==> src/rtl/mem_access_ctrl.sv <==
// Data-memory access controller: checks alignment, issues one word-wide request,
// extracts and extends the load lane, and reports misalignment or ack timeout.
module mem_access_ctrl #(
    parameter int unsigned TIMEOUT_CYCLES = 255
) (
    input  logic        clk,
    input  logic        reset,
    input  logic [3:0]  read_write,
    input  logic [31:0] addr,
    input  logic [31:0] store_data,
    output logic        busywait,
    output logic [31:0] load_data,
    output logic        fault_misaligned,
    output logic        fault_timeout,
    output logic        mem_req,
    output logic        mem_we,
    output logic [31:0] mem_addr,
    output logic [31:0] mem_wdata,
    output logic [3:0]  mem_be,
    input  logic        mem_ack,
    input  logic [31:0] mem_rdata
);

    localparam int unsigned CNT_W = 16;
    localparam logic [CNT_W-1:0] CNT_LAST = CNT_W'(TIMEOUT_CYCLES - 1);

    localparam logic [1:0] OP_NONE  = 2'b00;
    localparam logic [1:0] OP_STORE = 2'b01;
    localparam logic [1:0] OP_LDS   = 2'b10;
    localparam logic [1:0] SZ_BYTE  = 2'b00;
    localparam logic [1:0] SZ_HALF  = 2'b01;
    localparam logic [1:0] SZ_WORD  = 2'b10;
    localparam logic [1:0] SZ_ILL   = 2'b11;

    typedef enum logic [1:0] {S_IDLE, S_REQ, S_DONE} state_t;

    state_t           state_q, state_d;
    logic [CNT_W-1:0] cnt_q, cnt_d;
    logic             mem_req_q, mem_req_d;
    logic             mem_we_q, mem_we_d;
    logic [31:0]      mem_addr_q, mem_addr_d;
    logic [31:0]      mem_wdata_q, mem_wdata_d;
    logic [3:0]       mem_be_q, mem_be_d;
    logic [31:0]      load_q, load_d;
    logic             fm_q, fm_d;
    logic             ft_q, ft_d;
    logic [1:0]       size_q, size_d;
    logic [1:0]       off_q, off_d;
    logic             sign_q, sign_d;

    logic [1:0]       op_c, size_c;
    logic             misaligned_c;
    logic [3:0]       be_c;
    logic [31:0]      wdata_c;
    logic [7:0]       byte_c;
    logic [15:0]      half_c;
    logic [31:0]      lane_c;

    assign op_c   = read_write[3:2];
    assign size_c = read_write[1:0];

    // Request decode from the live EX/MEM inputs; only consumed while idle.
    always_comb begin
        misaligned_c = 1'b0;
        be_c         = 4'b0000;
        wdata_c      = '0;
        case (size_c)
            SZ_BYTE: begin
                be_c    = 4'b0001 << addr[1:0];
                wdata_c = {4{store_data[7:0]}};
            end
            SZ_HALF: begin
                misaligned_c = addr[0];
                be_c         = addr[1] ? 4'b1100 : 4'b0011;
                wdata_c      = {2{store_data[15:0]}};
            end
            SZ_WORD: begin
                misaligned_c = (addr[1:0] != 2'b00);
                be_c         = 4'b1111;
                wdata_c      = store_data;
            end
            SZ_ILL:  misaligned_c = 1'b1;
            default: misaligned_c = 1'b1;
        endcase
        if (op_c != OP_STORE) begin
            wdata_c = '0;
        end
    end

    // Load lane selection by the byte offset captured at request time.
    assign byte_c = mem_rdata[{off_q, 3'b000} +: 8];
    assign half_c = mem_rdata[{off_q[1], 4'b0000} +: 16];

    always_comb begin
        case (size_q)
            SZ_BYTE: lane_c = {{24{sign_q & byte_c[7]}}, byte_c};
            SZ_HALF: lane_c = {{16{sign_q & half_c[15]}}, half_c};
            default: lane_c = mem_rdata;
        endcase
    end

    always_comb begin
        state_d     = state_q;
        cnt_d       = cnt_q;
        mem_req_d   = mem_req_q;
        mem_we_d    = mem_we_q;
        mem_addr_d  = mem_addr_q;
        mem_wdata_d = mem_wdata_q;
        mem_be_d    = mem_be_q;
        load_d      = load_q;
        fm_d        = fm_q;
        ft_d        = ft_q;
        size_d      = size_q;
        off_d       = off_q;
        sign_d      = sign_q;
        case (state_q)
            S_IDLE: begin
                if (op_c != OP_NONE) begin
                    if (misaligned_c) begin
                        state_d = S_DONE;
                        fm_d    = 1'b1;
                        load_d  = '0;
                    end else begin
                        state_d     = S_REQ;
                        cnt_d       = '0;
                        mem_req_d   = 1'b1;
                        mem_we_d    = (op_c == OP_STORE);
                        mem_addr_d  = {addr[31:2], 2'b00};
                        mem_wdata_d = wdata_c;
                        mem_be_d    = be_c;
                        size_d      = size_c;
                        off_d       = addr[1:0];
                        sign_d      = (op_c == OP_LDS);
                    end
                end
            end
            S_REQ: begin
                // An ack on the final allowed cycle still wins over the timeout.
                if (mem_ack || cnt_q == CNT_LAST) begin
                    state_d     = S_DONE;
                    mem_req_d   = 1'b0;
                    mem_we_d    = 1'b0;
                    mem_addr_d  = '0;
                    mem_wdata_d = '0;
                    mem_be_d    = '0;
                    if (mem_ack) begin
                        load_d = mem_we_q ? 32'h0 : lane_c;
                    end else begin
                        load_d = '0;
                        ft_d   = 1'b1;
                    end
                end else begin
                    cnt_d = cnt_q + CNT_W'(1);
                end
            end
            S_DONE: begin
                state_d = S_IDLE;
                load_d  = '0;
                fm_d    = 1'b0;
                ft_d    = 1'b0;
            end
            default: state_d = S_IDLE;
        endcase
    end

    always_ff @(posedge clk or posedge reset) begin
        if (reset) begin
            state_q     <= S_IDLE;
            cnt_q       <= '0;
            mem_req_q   <= 1'b0;
            mem_we_q    <= 1'b0;
            mem_addr_q  <= '0;
            mem_wdata_q <= '0;
            mem_be_q    <= '0;
            load_q      <= '0;
            fm_q        <= 1'b0;
            ft_q        <= 1'b0;
            size_q      <= SZ_WORD;
            off_q       <= 2'b00;
            sign_q      <= 1'b0;
        end else begin
            state_q     <= state_d;
            cnt_q       <= cnt_d;
            mem_req_q   <= mem_req_d;
            mem_we_q    <= mem_we_d;
            mem_addr_q  <= mem_addr_d;
            mem_wdata_q <= mem_wdata_d;
            mem_be_q    <= mem_be_d;
            load_q      <= load_d;
            fm_q        <= fm_d;
            ft_q        <= ft_d;
            size_q      <= size_d;
            off_q       <= off_d;
            sign_q      <= sign_d;
        end
    end

    // Stall is immediate on a new request so the pipeline never advances past it.
    assign busywait = !reset &&
                      ((state_q == S_IDLE && op_c != OP_NONE) || state_q == S_REQ);

    assign mem_req          = mem_req_q;
    assign mem_we           = mem_we_q;
    assign mem_addr         = mem_addr_q;
    assign mem_wdata        = mem_wdata_q;
    assign mem_be           = mem_be_q;
    assign load_data        = load_q;
    assign fault_misaligned = fm_q;
    assign fault_timeout    = ft_q;

endmodule

==> config.mk <==
export PLATFORM = asap7
export DESIGN_NAME = mem_access_ctrl
export DESIGN_NICKNAME = d
export VERILOG_FILES = /design/src/rtl/mem_access_ctrl.sv
export SDC_FILE = /design/constraint.sdc
export NUM_CORES = 1
export LEC_CHECK = 0
export ABC_AREA = 1
export BUFFER_PORTS_ARGS = -buffer_cell BUFx2_ASAP7_75t_R
export CAP_MARGIN = 10
export CORE_MARGIN = 1.5
export CORE_UTILIZATION = 50
export CORNER = BC
export DETAILED_ROUTE_END_ITERATION = 10
export GPL_TIMING_DRIVEN = 0
export PLACE_DENSITY = 0.76
export SLEW_MARGIN = 20
export SYNTH_ARGS = -nofsm -noshare
export SYNTH_HDL_FRONTEND = slang
export SYNTH_SLANG_ARGS = --single-unit
==> constraint.sdc <==
# times in ps, capacitances in fF
create_clock -name clk -period 580 [get_ports clk]
set_input_delay 174 -clock clk [delete_from_list [all_inputs] [get_ports clk]]
set_output_delay 174 -clock clk [all_outputs]
set_load 3 [all_outputs]
; ---- Yosys cells after proc, flatten, opt, wreduce, memory -nomap -nowiden
; Index checks and enable logic that the tools add are counted.
[totals]
regBits = 127
latch_bits = 0
mem_bits_rw = 0
mem_bits_ro = 0
output_inout_bits = 105
mem_count = 0
[op_classes]
addsub = 1
multipliers = 0
div = 0
n_lt_le_gt_ge = 0
n_eq_ne = 16
n_shift = 3
mux = 44
bitwise = 3
reduce_logical = 21
[op_table]
columns = op, count
row1 = two-way mux 32 bit, 11
row2 = case mux 32 bit (2 select lines), 3
row3 = case mux 32 bit (3 select lines), 2
row4 = two-way mux 16 bit, 3
row5 = case mux 16 bit (2 select lines), 1
row6 = variable part select 32 x 6 -> 16 bit, 1
row7 = variable part select 32 x 6 -> 8 bit, 1
row8 = "adder 16 x 1 -> 16 bit, second input constant", 1
row9 = "== test 16 x 8 -> 1 bit, second input constant", 1
row10 = two-way mux 4 bit, 4
row11 = "inequality test 2 bit, second input constant", 6
row12 = case mux 4 bit (3 select lines), 1
row13 = AND reduction 4 bit, 3
row14 = nonzero test 2 bit, 5
row15 = two-way mux 1 bit, 9
row16 = AND reduction 3 bit, 3
row17 = "== test 2 x 1 -> 1 bit, second input constant", 4
row18 = "== test 2 bit, second input constant", 4
row19 = case mux 1 bit (2 select lines), 4
row20 = case mux 4 bit (2 select lines), 1
row21 = logical NOT 2 bit, 3
row22 = two-way mux 2 bit, 3
row23 = case mux 2 bit (2 select lines), 1
row24 = "<< shifter 1 x 2 -> 4 bit, first input constant", 1
row25 = 9 further kinds, 12

; ---- Depth between registers and ports, before layout
; Gate-level depths: netlist of run 1.
[depth]
word_depth = 7
ltp_mapped = 11
ltp_nobuf = 9

; ---- Least setup slack after synthesis of run 1
; OpenSTA, ideal clock, no wires.
[synth_path]
kind = input to output
startpoint = in read_write[2]
endpoint = out busywait
t_arrival_ps = 226.7
required_ps = 406.0
path_slack_ps = 179.3
stages = 4
path_buffers = 0
path_cell_list = NOR2x1 NAND2x1 NAND2x1 NOR2x1
[synth_via]
elab_chain_len = 4
[synth_rtl]
columns = element, line
row1 = "start, declared", 8  ; input logic [3:0] read_write,
row2 = nonzero test 2 bit, 200  ; ((state_q == S_IDLE && op_c != OP_NONE) || state_q == S_REQ);
row3 = logical AND 1 bit, 200
row4 = logical OR 1 bit, 200
row5 = logical AND 1 bit, 199  ; assign busywait = !reset &&
row6 = "end, declared", 11  ; output logic busywait,
; No other way between the ends.

; ---- Final worst setup path of run 1
; Same ends and word-level chain as after synthesis.

==> results of run 1 <==
-- final cells by class --
type | instances | share of cell area
tap | 106 | 0.0226
tie | 127 | 0.0406
clock buffer | 22 | 0.0311
inverter | 169 | 0.0558
buffer | 39 | 0.0241
multi-input combinational | 470 | 0.360
timing repair buffer | 205 | 0.113
sequential | 125 | 0.346
clock inverter | 10 | 0.00682
-- state kept, by name (all words and copies together), names as in the netlist, 2 cells and up --
register / cells
off_q: 2
mem_wdata: 32
cnt_q: 16
state_q: 2
load_data: 32
mem_addr: 30
size_q: 2
mem_be: 4
-- power groups by stage --
stage                     registers, mW  clock network [mW]  logic (mW)
after global routing              0.468               0.376       0.900
final                             0.463               0.361       0.858
after global placement            0.469                   0       0.856
after floorplan                   0.463                   0       0.668
after CTS                         0.463               0.365       0.865
after detailed placement          0.469                   0       0.863
-- metal layers --
layer	wire length (um)	global-route usage
M7	0	0
M6	0	0
M5	143	0.0348
M4	302	0.0409
M3	1190	0.191
M2	864	0.217
-- cell families after synthesis --
logic type             Yosys count
AND/OR/NAND/NOR                237
AO/OA/AOI/OAI                  224
buffers and inverters          208
flip-flops                     125
XOR/XNOR                         9
other                            2
-- layout by cell type (no fill, tap or decap), types with 21 or more instances in the layout --
| master | synthesis | final |
|---|---|---|
| AND3x1 | 35 | 35 |
| AO21x1 | 58 | 58 |
| BUFx2 | 30 | 234 |
| DFFASRHQNx1 | 125 | 125 |
| INVx1 | 160 | 159 |
| NAND2x1 | 92 | 92 |
| NAND2x2 | 23 | 23 |
| NOR2x1 | 58 | 58 |
| OA21x2 | 21 | 21 |
| OAI21x1 | 92 | 92 |
| TIEHIx1 | 1 | 125 |
-- how the worst max path moves through the flow --
stage / start / end
6_report: read_write[2] / busywait
5_1_grt: read_write[2] / busywait
4_1_cts: read_write[2] / busywait
3_5_place_dp: read_write[2] / busywait
3_3_place_gp: reset / size_q[1]
2_1_floorplan: reset / size_q[1]
-- metrics by stage --
step / instance area (um^2) / TNS, ps / worst slack, ps
after floorplan: 113 / 0 / 80.5
after global placement: 131 / -16.4 / -16.4
after detailed placement: 132 / 0 / 148
after CTS: 137 / 0 / 148
after global routing: 137 / 0 / 144
final: 137 / 0 / 147
-- worst max-delay path, delay by kind of cell --
kind | cells | cell delay (ps)
buf+inv | 2 | 32
simple gates | 4 | 51
==> out/qor.yml, run 1 <==
finalHoldViolCount: 0
postSynthCellCount: 805
critPathKind: "input pin to output pin"
drc: 0
synth_cell_types: 34
reg2reg_depth: 9
ys_warn_count: 1
first_iter_violations: 125
cts_tree: "done"
critPathRequiredTime_ps: 406
power_frac_clock: 0.215
synth_top_cell_area_share: 0.441
routabilityCongestion: 0.581
numPortBuffers: 203
min_from: "load_data[2]"
async_reset_ff_frac: 1.00
hp-class: "flop to flop"
ant_nets: 0
finalWirelength_mm: 2.50
grt_pass1_wl_mm: 3.86
die_width_um: 17.7
via_per_inst: 6.29
synth_top_area_cell: "DFFASRHQNx1"
finalCritPeriodShare: 0.747
n_antenna_cell: 0
area_delta_synth_final_pct: 27.2
cts_setup_buffers: 0
yosysSeqAreaShare: 0.441
synth_commonest_cells: "160 x INVx1, 125 x DFFASRHQNx1, 92 x NAND2x1, 92 x OAI21x1"
regArea_um2: 47.4
cts_root_buf: "BUFx4"
fillCellCount: 1213
drt_first_pass_iters: 3
cts_max_level: 4
num_vias: 8007
slowest_delay_ps: 22
regToRegEndpoint: "load_data[31]"
num_rows: 53
relSlewSlack: 0.672
num-nets-final: 1257
dp_cells: 1241
ios: 208
yosys.area_share.simple: 0.211
grt_overflow: 0
synthXorXnorAreaFrac: 0.0134
synth-compound-area-share: 0.232
cap_violations: 0
crit_slowest_cell: "NAND2x1"
synth_comb_area_leader: "compound AO/OA/AOI/OAI gates"
arrival_ps: 259
p_leak_nw: 66.7
r2r_slack_ps: 329
ctsResizeCount: 0
cts_buffers: 17
fin_util: 0.653
clk_pin_slew_ps: 11
synth_top_flop_cell: "DFFASRHQNx1"
whs_path_depth: 1
p_comb_frac: 0.510
clock-sinks: 125
fin_total_pwr_mw: 1.68
core_area_um2: 209
drive_above_1_share: 0.310
finClkSkew_ps: 4.33
die_h_um: 17.7
clkLatencyLatePin_ps: 62
yosysMostFrequentCell: "INVx1"
p_per_area_nw_per_um2: 12300
synthTopCellsByArea: "DFFASRHQNx1 44%, OAI21x1 10%, NAND2x1 7.5%, INVx1 6.5%, AO21x1 4.7%"
tightestPinTransition_ps: 105
cp-end-kind: "output pin"
cts_buffer_depth: 2
p_sw_mw: 0.744
wl_per_cell_um: 1.96
postCtsHoldBufs: 0
grt_pass1_vias: 7550
crit_chain: "BUFx2 > NOR2x1 > NAND2x1 > NAND2x1 > NOR2x1 > BUFx2"
rsz0062_at_grt: "false"
critPathLaunchType: "input pin"
reg2reg_from: "cnt_q[8]"
irDropWorstVdd_v: 0.00380
grt_use_total: 0.0984
holdWs_ps: 38.1
synth_area_um2: 108
whs_endpoint: "load_data[2]"
place_hpwl_mm: 2.03
ys_seq_elements: 125
seqPwrFrac: 0.275
maxSlewViolCount: 0
finalSetupViolations: 0
grt_max_degree: 50
synth_fa_ha_area_frac: 0
fmax_mhz: 2310
fin_crit_ps: 433
die-area_um2: 312
cell_internal_pwr_mw: 0.939
cp_max_fo: 4
layoutNonFillerInstCount: 1273
sw_frac_of_total: 0.442
syn_area_per_cell_um2: 0.134
start_util: 0.514
multiInputGateArea_um2: 49.2
run_status: "complete, no violations"
No activity file was read; power rests on OpenSTA's default activity.
==> run 2: changes to the inputs <==
--- a/config.mk
+++ b/config.mk
@@ -13,7 +13,7 @@
 export CORNER = BC
 export DETAILED_ROUTE_END_ITERATION = 10
 export GPL_TIMING_DRIVEN = 0
-export PLACE_DENSITY = 0.76
+export PLACE_DENSITY = 0.79
 export SLEW_MARGIN = 20
 export SYNTH_ARGS = -nofsm -noshare
 export SYNTH_HDL_FRONTEND = slang
==> constraint.sdc (replaced) <==
# times in ps, capacitances in fF
create_clock -name clk -period 350 [get_ports clk]
set_input_delay 105 -clock clk [delete_from_list [all_inputs] [get_ports clk]]
set_output_delay 105 -clock clk [all_outputs]
set_load 3 [all_outputs]
==> run 2 against run 1 <==
  * First-iteration DRC count rose by 23%
  * Critical path depth stayed put
  * Worst setup slack worse by 92 ps
  * Die area unchanged
  * Via count grew 0.36%
  * Final cell count fell by 0.16%
  * Utilization is 0.077 points lower
  * Worst hold slack got worse by 0.28 ps
  * Combinational power grew 67%
  * Critical path type unchanged
  * Critical endpoint unchanged
  * Largest cell class unchanged
==> out/qor.yml, run 2 (synthesized netlist as in run 1, its figures left out) <==
finalHoldViolCount: 0
cts_max_level: 4
final_cell_mix: "237 x BUFx2, 159 x INVx1, 125 x DFFASRHQNx1, 125 x TIEHIx1"
critPathLaunchType: "input pin"
clk_pin_slew_ps: 10
crit_start: "read_write[2]"
grt_max_degree: 45
p_leak_nw: 66.6
drc: 0
rsz0062_at_grt: "false"
clkLatencyLatePin_ps: 62
fmax_mhz: 3390
n_antenna_cell: 0
die_width_um: 17.7
grt_pass1_wl_mm: 3.86
relSlewSlack: 0.628
fin_util: 0.652
num_vias: 8036
run_status: "complete, no violations"
use_m3: 0.192
grt_most_used_layer: "M2"
fin_crit_ps: 295
crit_chain: "BUFx2 > NOR2x1 > NAND2x1 > NAND2x1 > NOR2x1 > BUFx2"
setup_tns_ps: 0
first_iter_violations: 154
num-nets-final: 1257
hp-class: "flop to flop"
die_h_um: 17.7
numPortBuffers: 203
finalSetupViolations: 0
grt_use_total: 0.0984
drt_first_pass_iters: 4
cts_buffers: 17
crit_buf_inv: 2
reg2reg_from: "cnt_q[8]"
cts_setup_buffers: 0
ios: 208
finalWirelength_mm: 2.53
irDropWorstVdd_v: 0.00745
area_delta_synth_final_pct: 27.0
cts_buffer_depth: 2
crit_slowest_cell: "NAND2x1"
min_from: "mem_be[2]"
num_rows: 53
grt_pass1_vias: 7634
arrival_ps: 190
die-area_um2: 312
place_hpwl_mm: 2.04
final_common_cell: "BUFx2"
grt_overflow: 0
gr-usage-m4: 0.0443
critPathRequiredTime_ps: 245
critPathKind: "input pin to output pin"
core_area_um2: 209
slowest_delay_ps: 22
ctsResizeCount: 0
start_util: 0.514
via_per_inst: 6.32
routabilityCongestion: 0.577
use_m2: 0.213
holdWs_ps: 37.8
tightestPinTransition_ps: 119
p_per_area_nw_per_um2: 20400
finClkSkew_ps: 5.13
cp-end-kind: "output pin"
cp_top_family: "simple AND/OR/NAND/NOR gates"
drive_above_1_share: 0.309
cts_root_buf: "BUFx4"
wl_per_cell_um: 1.99
ant_nets: 0
finalCritPeriodShare: 0.843
postCtsHoldBufs: 0
cp_max_fo: 4
cap_violations: 0
maxSlewViolCount: 0
clock-sinks: 125
cts_tree: "done"
==> run 2: cell types whose count changed in the layout (fill, tap and decap cells not counted) <==
cell / before / now
INVx3: 4 / 5
INVx5: 6 / 1
BUFx12: 2 / 3
INVx4: 4 / 2
BUFx2: 234 / 237
==> run 2: path summary, 6_finish.rpt <==
path	to	slack [ps]	cells after the start
setup / recovery	busywait	55	6
hold / removal	mem_be[2]	38	1
setup reg to reg	load_data[19]	99	9
hold reg to reg	mem_be[2]	38	1
max in group asynchronous	size_q[1]	196	3
min in group asynchronous	mem_addr[3]	62	2
==> run 2: final cells by class <==
class                           instances  area, um^2
Sequential cell                       125        47.4
Fill cell                            1167        72.8
Clock inverter                          4       0.321
Tie cell                              127        5.55
Clock buffer                           26        4.71
Multi-Input combinational cell        470        49.2
Timing Repair Buffer                  205        15.4
Inverter                              169        7.63
Tap cell                              106        3.09
Buffer                                 39        3.30
==> run 2: worst reg2reg max path: cells and delay by family, from the launching register on <==
kind	cells	stage delay (ps)
AO/OA/AOI/OAI	2	59
flip-flops	1	59
buffers and inverters	2	54
AND/OR/NAND/NOR	5	66
==> run 2: layer usage <==
metal  vias up  share of wire  routed length (um)
M1        3093              -                   -
M7           -              0                   0
M3         542           0.48                1200
M2        4245           0.34                 865
M5           0          0.055                 139
M6           0              0                   0
M4         156           0.13                 321
==> run 2: stage by stage <==
step,std cells,power (mW),cell area [um^2],setup WS [ps]
6_report,1271,2.78,137,55.0
3_3_place_gp,1239,2.19,131,14.8
3_5_place_dp,1241,2.21,132,46.9
4_1_cts,1271,2.80,137,55.0
5_1_grt,1271,2.88,137,50.7
2_1_floorplan,930,1.87,113,79.7
==> run 2: power breakdown <==
| group | leakage (nW) | total, mW | internal (mW) | switching (mW) |
|---|---|---|---|---|
| Sequential | 13.2 | 0.767 | 0.672 | 0.0952 |
| Combinational | 48.8 | 1.43 | 0.528 | 0.900 |
| Clock | 4.60 | 0.588 | 0.373 | 0.215 |
| Total | 66.6 | 2.78 | 1.57 | 1.21 |
==> run 3: changes to the inputs <==
--- a/config.mk
+++ b/config.mk
@@ -5,7 +5,7 @@
 export SDC_FILE = /design/constraint.sdc
 export NUM_CORES = 1
 export LEC_CHECK = 0
-export ABC_AREA = 1
+export ABC_AREA = 0
 export BUFFER_PORTS_ARGS = -buffer_cell BUFx2_ASAP7_75t_R
 export CAP_MARGIN = 10
 export CORE_MARGIN = 1.5
@@ -13,7 +13,7 @@
 export CORNER = BC
 export DETAILED_ROUTE_END_ITERATION = 10
 export GPL_TIMING_DRIVEN = 0
-export PLACE_DENSITY = 0.79
+export PLACE_DENSITY = 0.77
 export SLEW_MARGIN = 20
 export SYNTH_ARGS = -nofsm -noshare
 export SYNTH_HDL_FRONTEND = slang
==> constraint.sdc (replaced) <==
# times in ps, capacitances in fF
create_clock -name clk -period 300 [get_ports clk]
set_input_delay 90 -clock clk [delete_from_list [all_inputs] [get_ports clk]]
set_output_delay 90 -clock clk [all_outputs]
set_load 3 [all_outputs]
==> run 3 against run 2 <==
  * Design area fell by 5.1%
  * Clock-buffer cell count fell by 8
  * Synthesized cell count fell by 13%
  * Utilization barely moved
  * Sequential power rose by 17%
  * Worst setup slack got worse by 38 ps
  * Final cell count fell by 8.2%
  * Register-to-register slack got worse by 35 ps
  * Sequential share of layout area rose by 1.9 points
  * Largest cell class is now registers
  * Largest power group unchanged
==> out/qor.yml, run 3 <==
die-area_um2: 296
slowest_delay_ps: 45
grt_pass1_wl_mm: 4.02
maxSlewViolCount: 0
clk_pin_slew_ps: 12
fmax_mhz: 3540
num_rows: 52
setup_ws_ps: 17.3
place_hpwl_mm: 2.03
cap_violations: 0
core_area_um2: 199
tightestPinTransition_ps: 95.9
cts_root_buf: "BUFx4"
r2r_slack_ps: 64
critPathKind: "flop to output pin"
route.m4.wl_um: 328
fin_total_pwr_mw: 3.20
hp-class: "flop to flop"
die_h_um: 17.2
final_common_cell: "BUFx2"
path_depth: 4
async_reset_ff_frac: 1.00
area_delta_synth_final_pct: 28.5
via_per_inst: 7.20
finalHoldViolCount: 0
cts_buffers: 17
crit_buf_inv: 2
crit_chain: "BUFx2 > AO21x1 > NOR2x1 > BUFx2"
yosysMostFrequentCell: "INVx1"
cts_max_level: 4
grt_overflow: 0
syn_area_per_cell_um2: 0.144
pre_cts_slack_ps: 23.1
synth_area_um2: 101
die_width_um: 17.2
n_antenna_cell: 0
synth_cell_types: 39
cp_top_family: "buffers and inverters"
grt_use_total: 0.104
cts_buffer_depth: 2
wl_per_cell_um: 2.23
wl_m2_um: 906
p_per_area_nw_per_um2: 24700
critPathLaunchType: "flop"
start_util: 0.508
cp_max_fo: 10
postCtsHoldBufs: 0
ios: 208
synth_top_flop_cell: "DFFASRHQNx1"
run_status: "complete, no violations"
arrival_ps: 193
numPortBuffers: 204
rsz0062_at_grt: "false"
finalWirelength_mm: 2.60
critPathMostFrequentCell: "BUFx2"
grt_pass1_vias: 7632
postSynthCellCount: 701
clock-sinks: 125
ys_warn_count: 1
ant_nets: 0
layoutNonFillerInstCount: 1167
fin_crit_ps: 283
yosysSeqAreaShare: 0.470
drt_first_pass_iters: 4
finClkSkew_ps: 3.75
num-nets-final: 1154
synthTopCellsByArea: "DFFASRHQNx1 47%, AO32x1 8.0%, AO21x1 6.2%, INVx1 5.6%, OAI22x1 3.6%"
relSlewSlack: 0.700
holdWs_ps: 38.3
ys_seq_elements: 125
finalCritPeriodShare: 0.942
crit_start: "state_q[0]"
reg2reg_from: "cnt_q[6]"
first_iter_violations: 276
cp-end-kind: "output pin"
clkLatencyLatePin_ps: 62
synth_commonest_cells: "129 x INVx1, 125 x DFFASRHQNx1, 72 x AO21x1"
p_leak_nw: 60.2
dp_cells: 1136
routabilityCongestion: 0.572
drc: 0
num_vias: 8406
crit_slowest_cell: "DFFASRHQNx1"
wl_m3_mm: 1.24
cp-endpoint: "busywait"
grt_max_degree: 47
reg2reg_depth: 8
finalSetupViolations: 0
regToRegEndpoint: "load_data[19]"
synth_top_cell_area_share: 0.470
cts_tree: "done"
cts_setup_buffers: 0
ctsResizeCount: 0
final_cell_mix: "246 x BUFx2, 128 x INVx1, 125 x DFFASRHQNx1, 125 x TIEHIx1, 72 x AO21x1"
drive_above_1_share: 0.357
critPathRequiredTime_ps: 210
synth_top_area_cell: "DFFASRHQNx1"
irDropWorstVdd_v: 0.00677
run 3: cell types whose count changed after synthesis, moves of 14 or more:
cell,previous run,this run
OAI21x1,92,19
INVx1,160,129
AND3x1,35,7
NAND2x2,23,1
AO32x1,2,69
NOR2x1,58,17
AO21x1,58,72
NAND2x1,92,35
OA211x2,0,21
OAI22x1,8,25
run 3: cell families (layout without fill, tap and decap cells):
logic type	after synthesis	in the layout	share of synthesized area
compound gates	272	272	0.314
buf+inv	184	421	0.107
flops	125	125	0.470
other cells	2	127	0.000867
simple gates	118	118	0.108
run 3: layer usage:
| metal | share of wire | track usage | vias to the layer above |
|---|---|---|---|
| M7 | 0 | 0 | - |
| M6 | 0 | 0 | 0 |
| M5 | 0.050 | 0.0356 | 0 |
| M4 | 0.13 | 0.0399 | 134 |
| M3 | 0.48 | 0.203 | 707 |
| M2 | 0.35 | 0.234 | 4512 |
| M1 | - | - | 3053 |
run 3: worst reg2reg max path, delay by kind of cell, from the launching register on:
family                 cells  stage delay (ps)
AOI/OAI and AO/OA          3               64
DFF                        1               55
buffers and inverters      3               52
and+or+nand+nor            2               50
run 3: per-stage QoR:
stage          cell area [um^2]   util  setup TNS (ps)
2_1_floorplan               106      -               0
4_1_cts                     130  0.653               0
3_5_place_dp                125  0.629               0
6_report                    130  0.653               0
3_3_place_gp                124  0.626           -20.7
5_1_grt                     130  0.653               0
run 3: worst min path at each step:
stage	to	start	depth (start not counted)	slack [ps]
6_report	load_data[13]	load_data[13]	1	38
5_1_grt	sign_q	read_write[2]	2	36
4_1_cts	sign_q	read_write[2]	2	38
3_5_place_dp	load_data[13]	load_data[13]	1	38
3_3_place_gp	load_data[12]	load_data[12]	1	38
2_1_floorplan	load_data[10]	load_data[10]	1	37
run 3: cell type report:
class,instances,area (um^2)
flip-flops and latches,125,47.4
tie cells,127,5.55
clock inverters,13,1.14
inverters,130,5.77
plain buffers,54,5.04
repair buffers,206,15.5
well taps,104,3.03
clock buffers,18,3.54
fillers,1073,69.0
multi-input cells,390,42.7
run 3: power breakdown:
| part | total, mW | internal, mW | switching [mW] | leakage, nW |
|---|---|---|---|---|
| clock network | 0.646 | 0.355 | 0.291 | 4.21 |
| registers | 0.897 | 0.795 | 0.102 | 13.1 |
| logic | 1.65 | 0.711 | 0.942 | 42.9 |
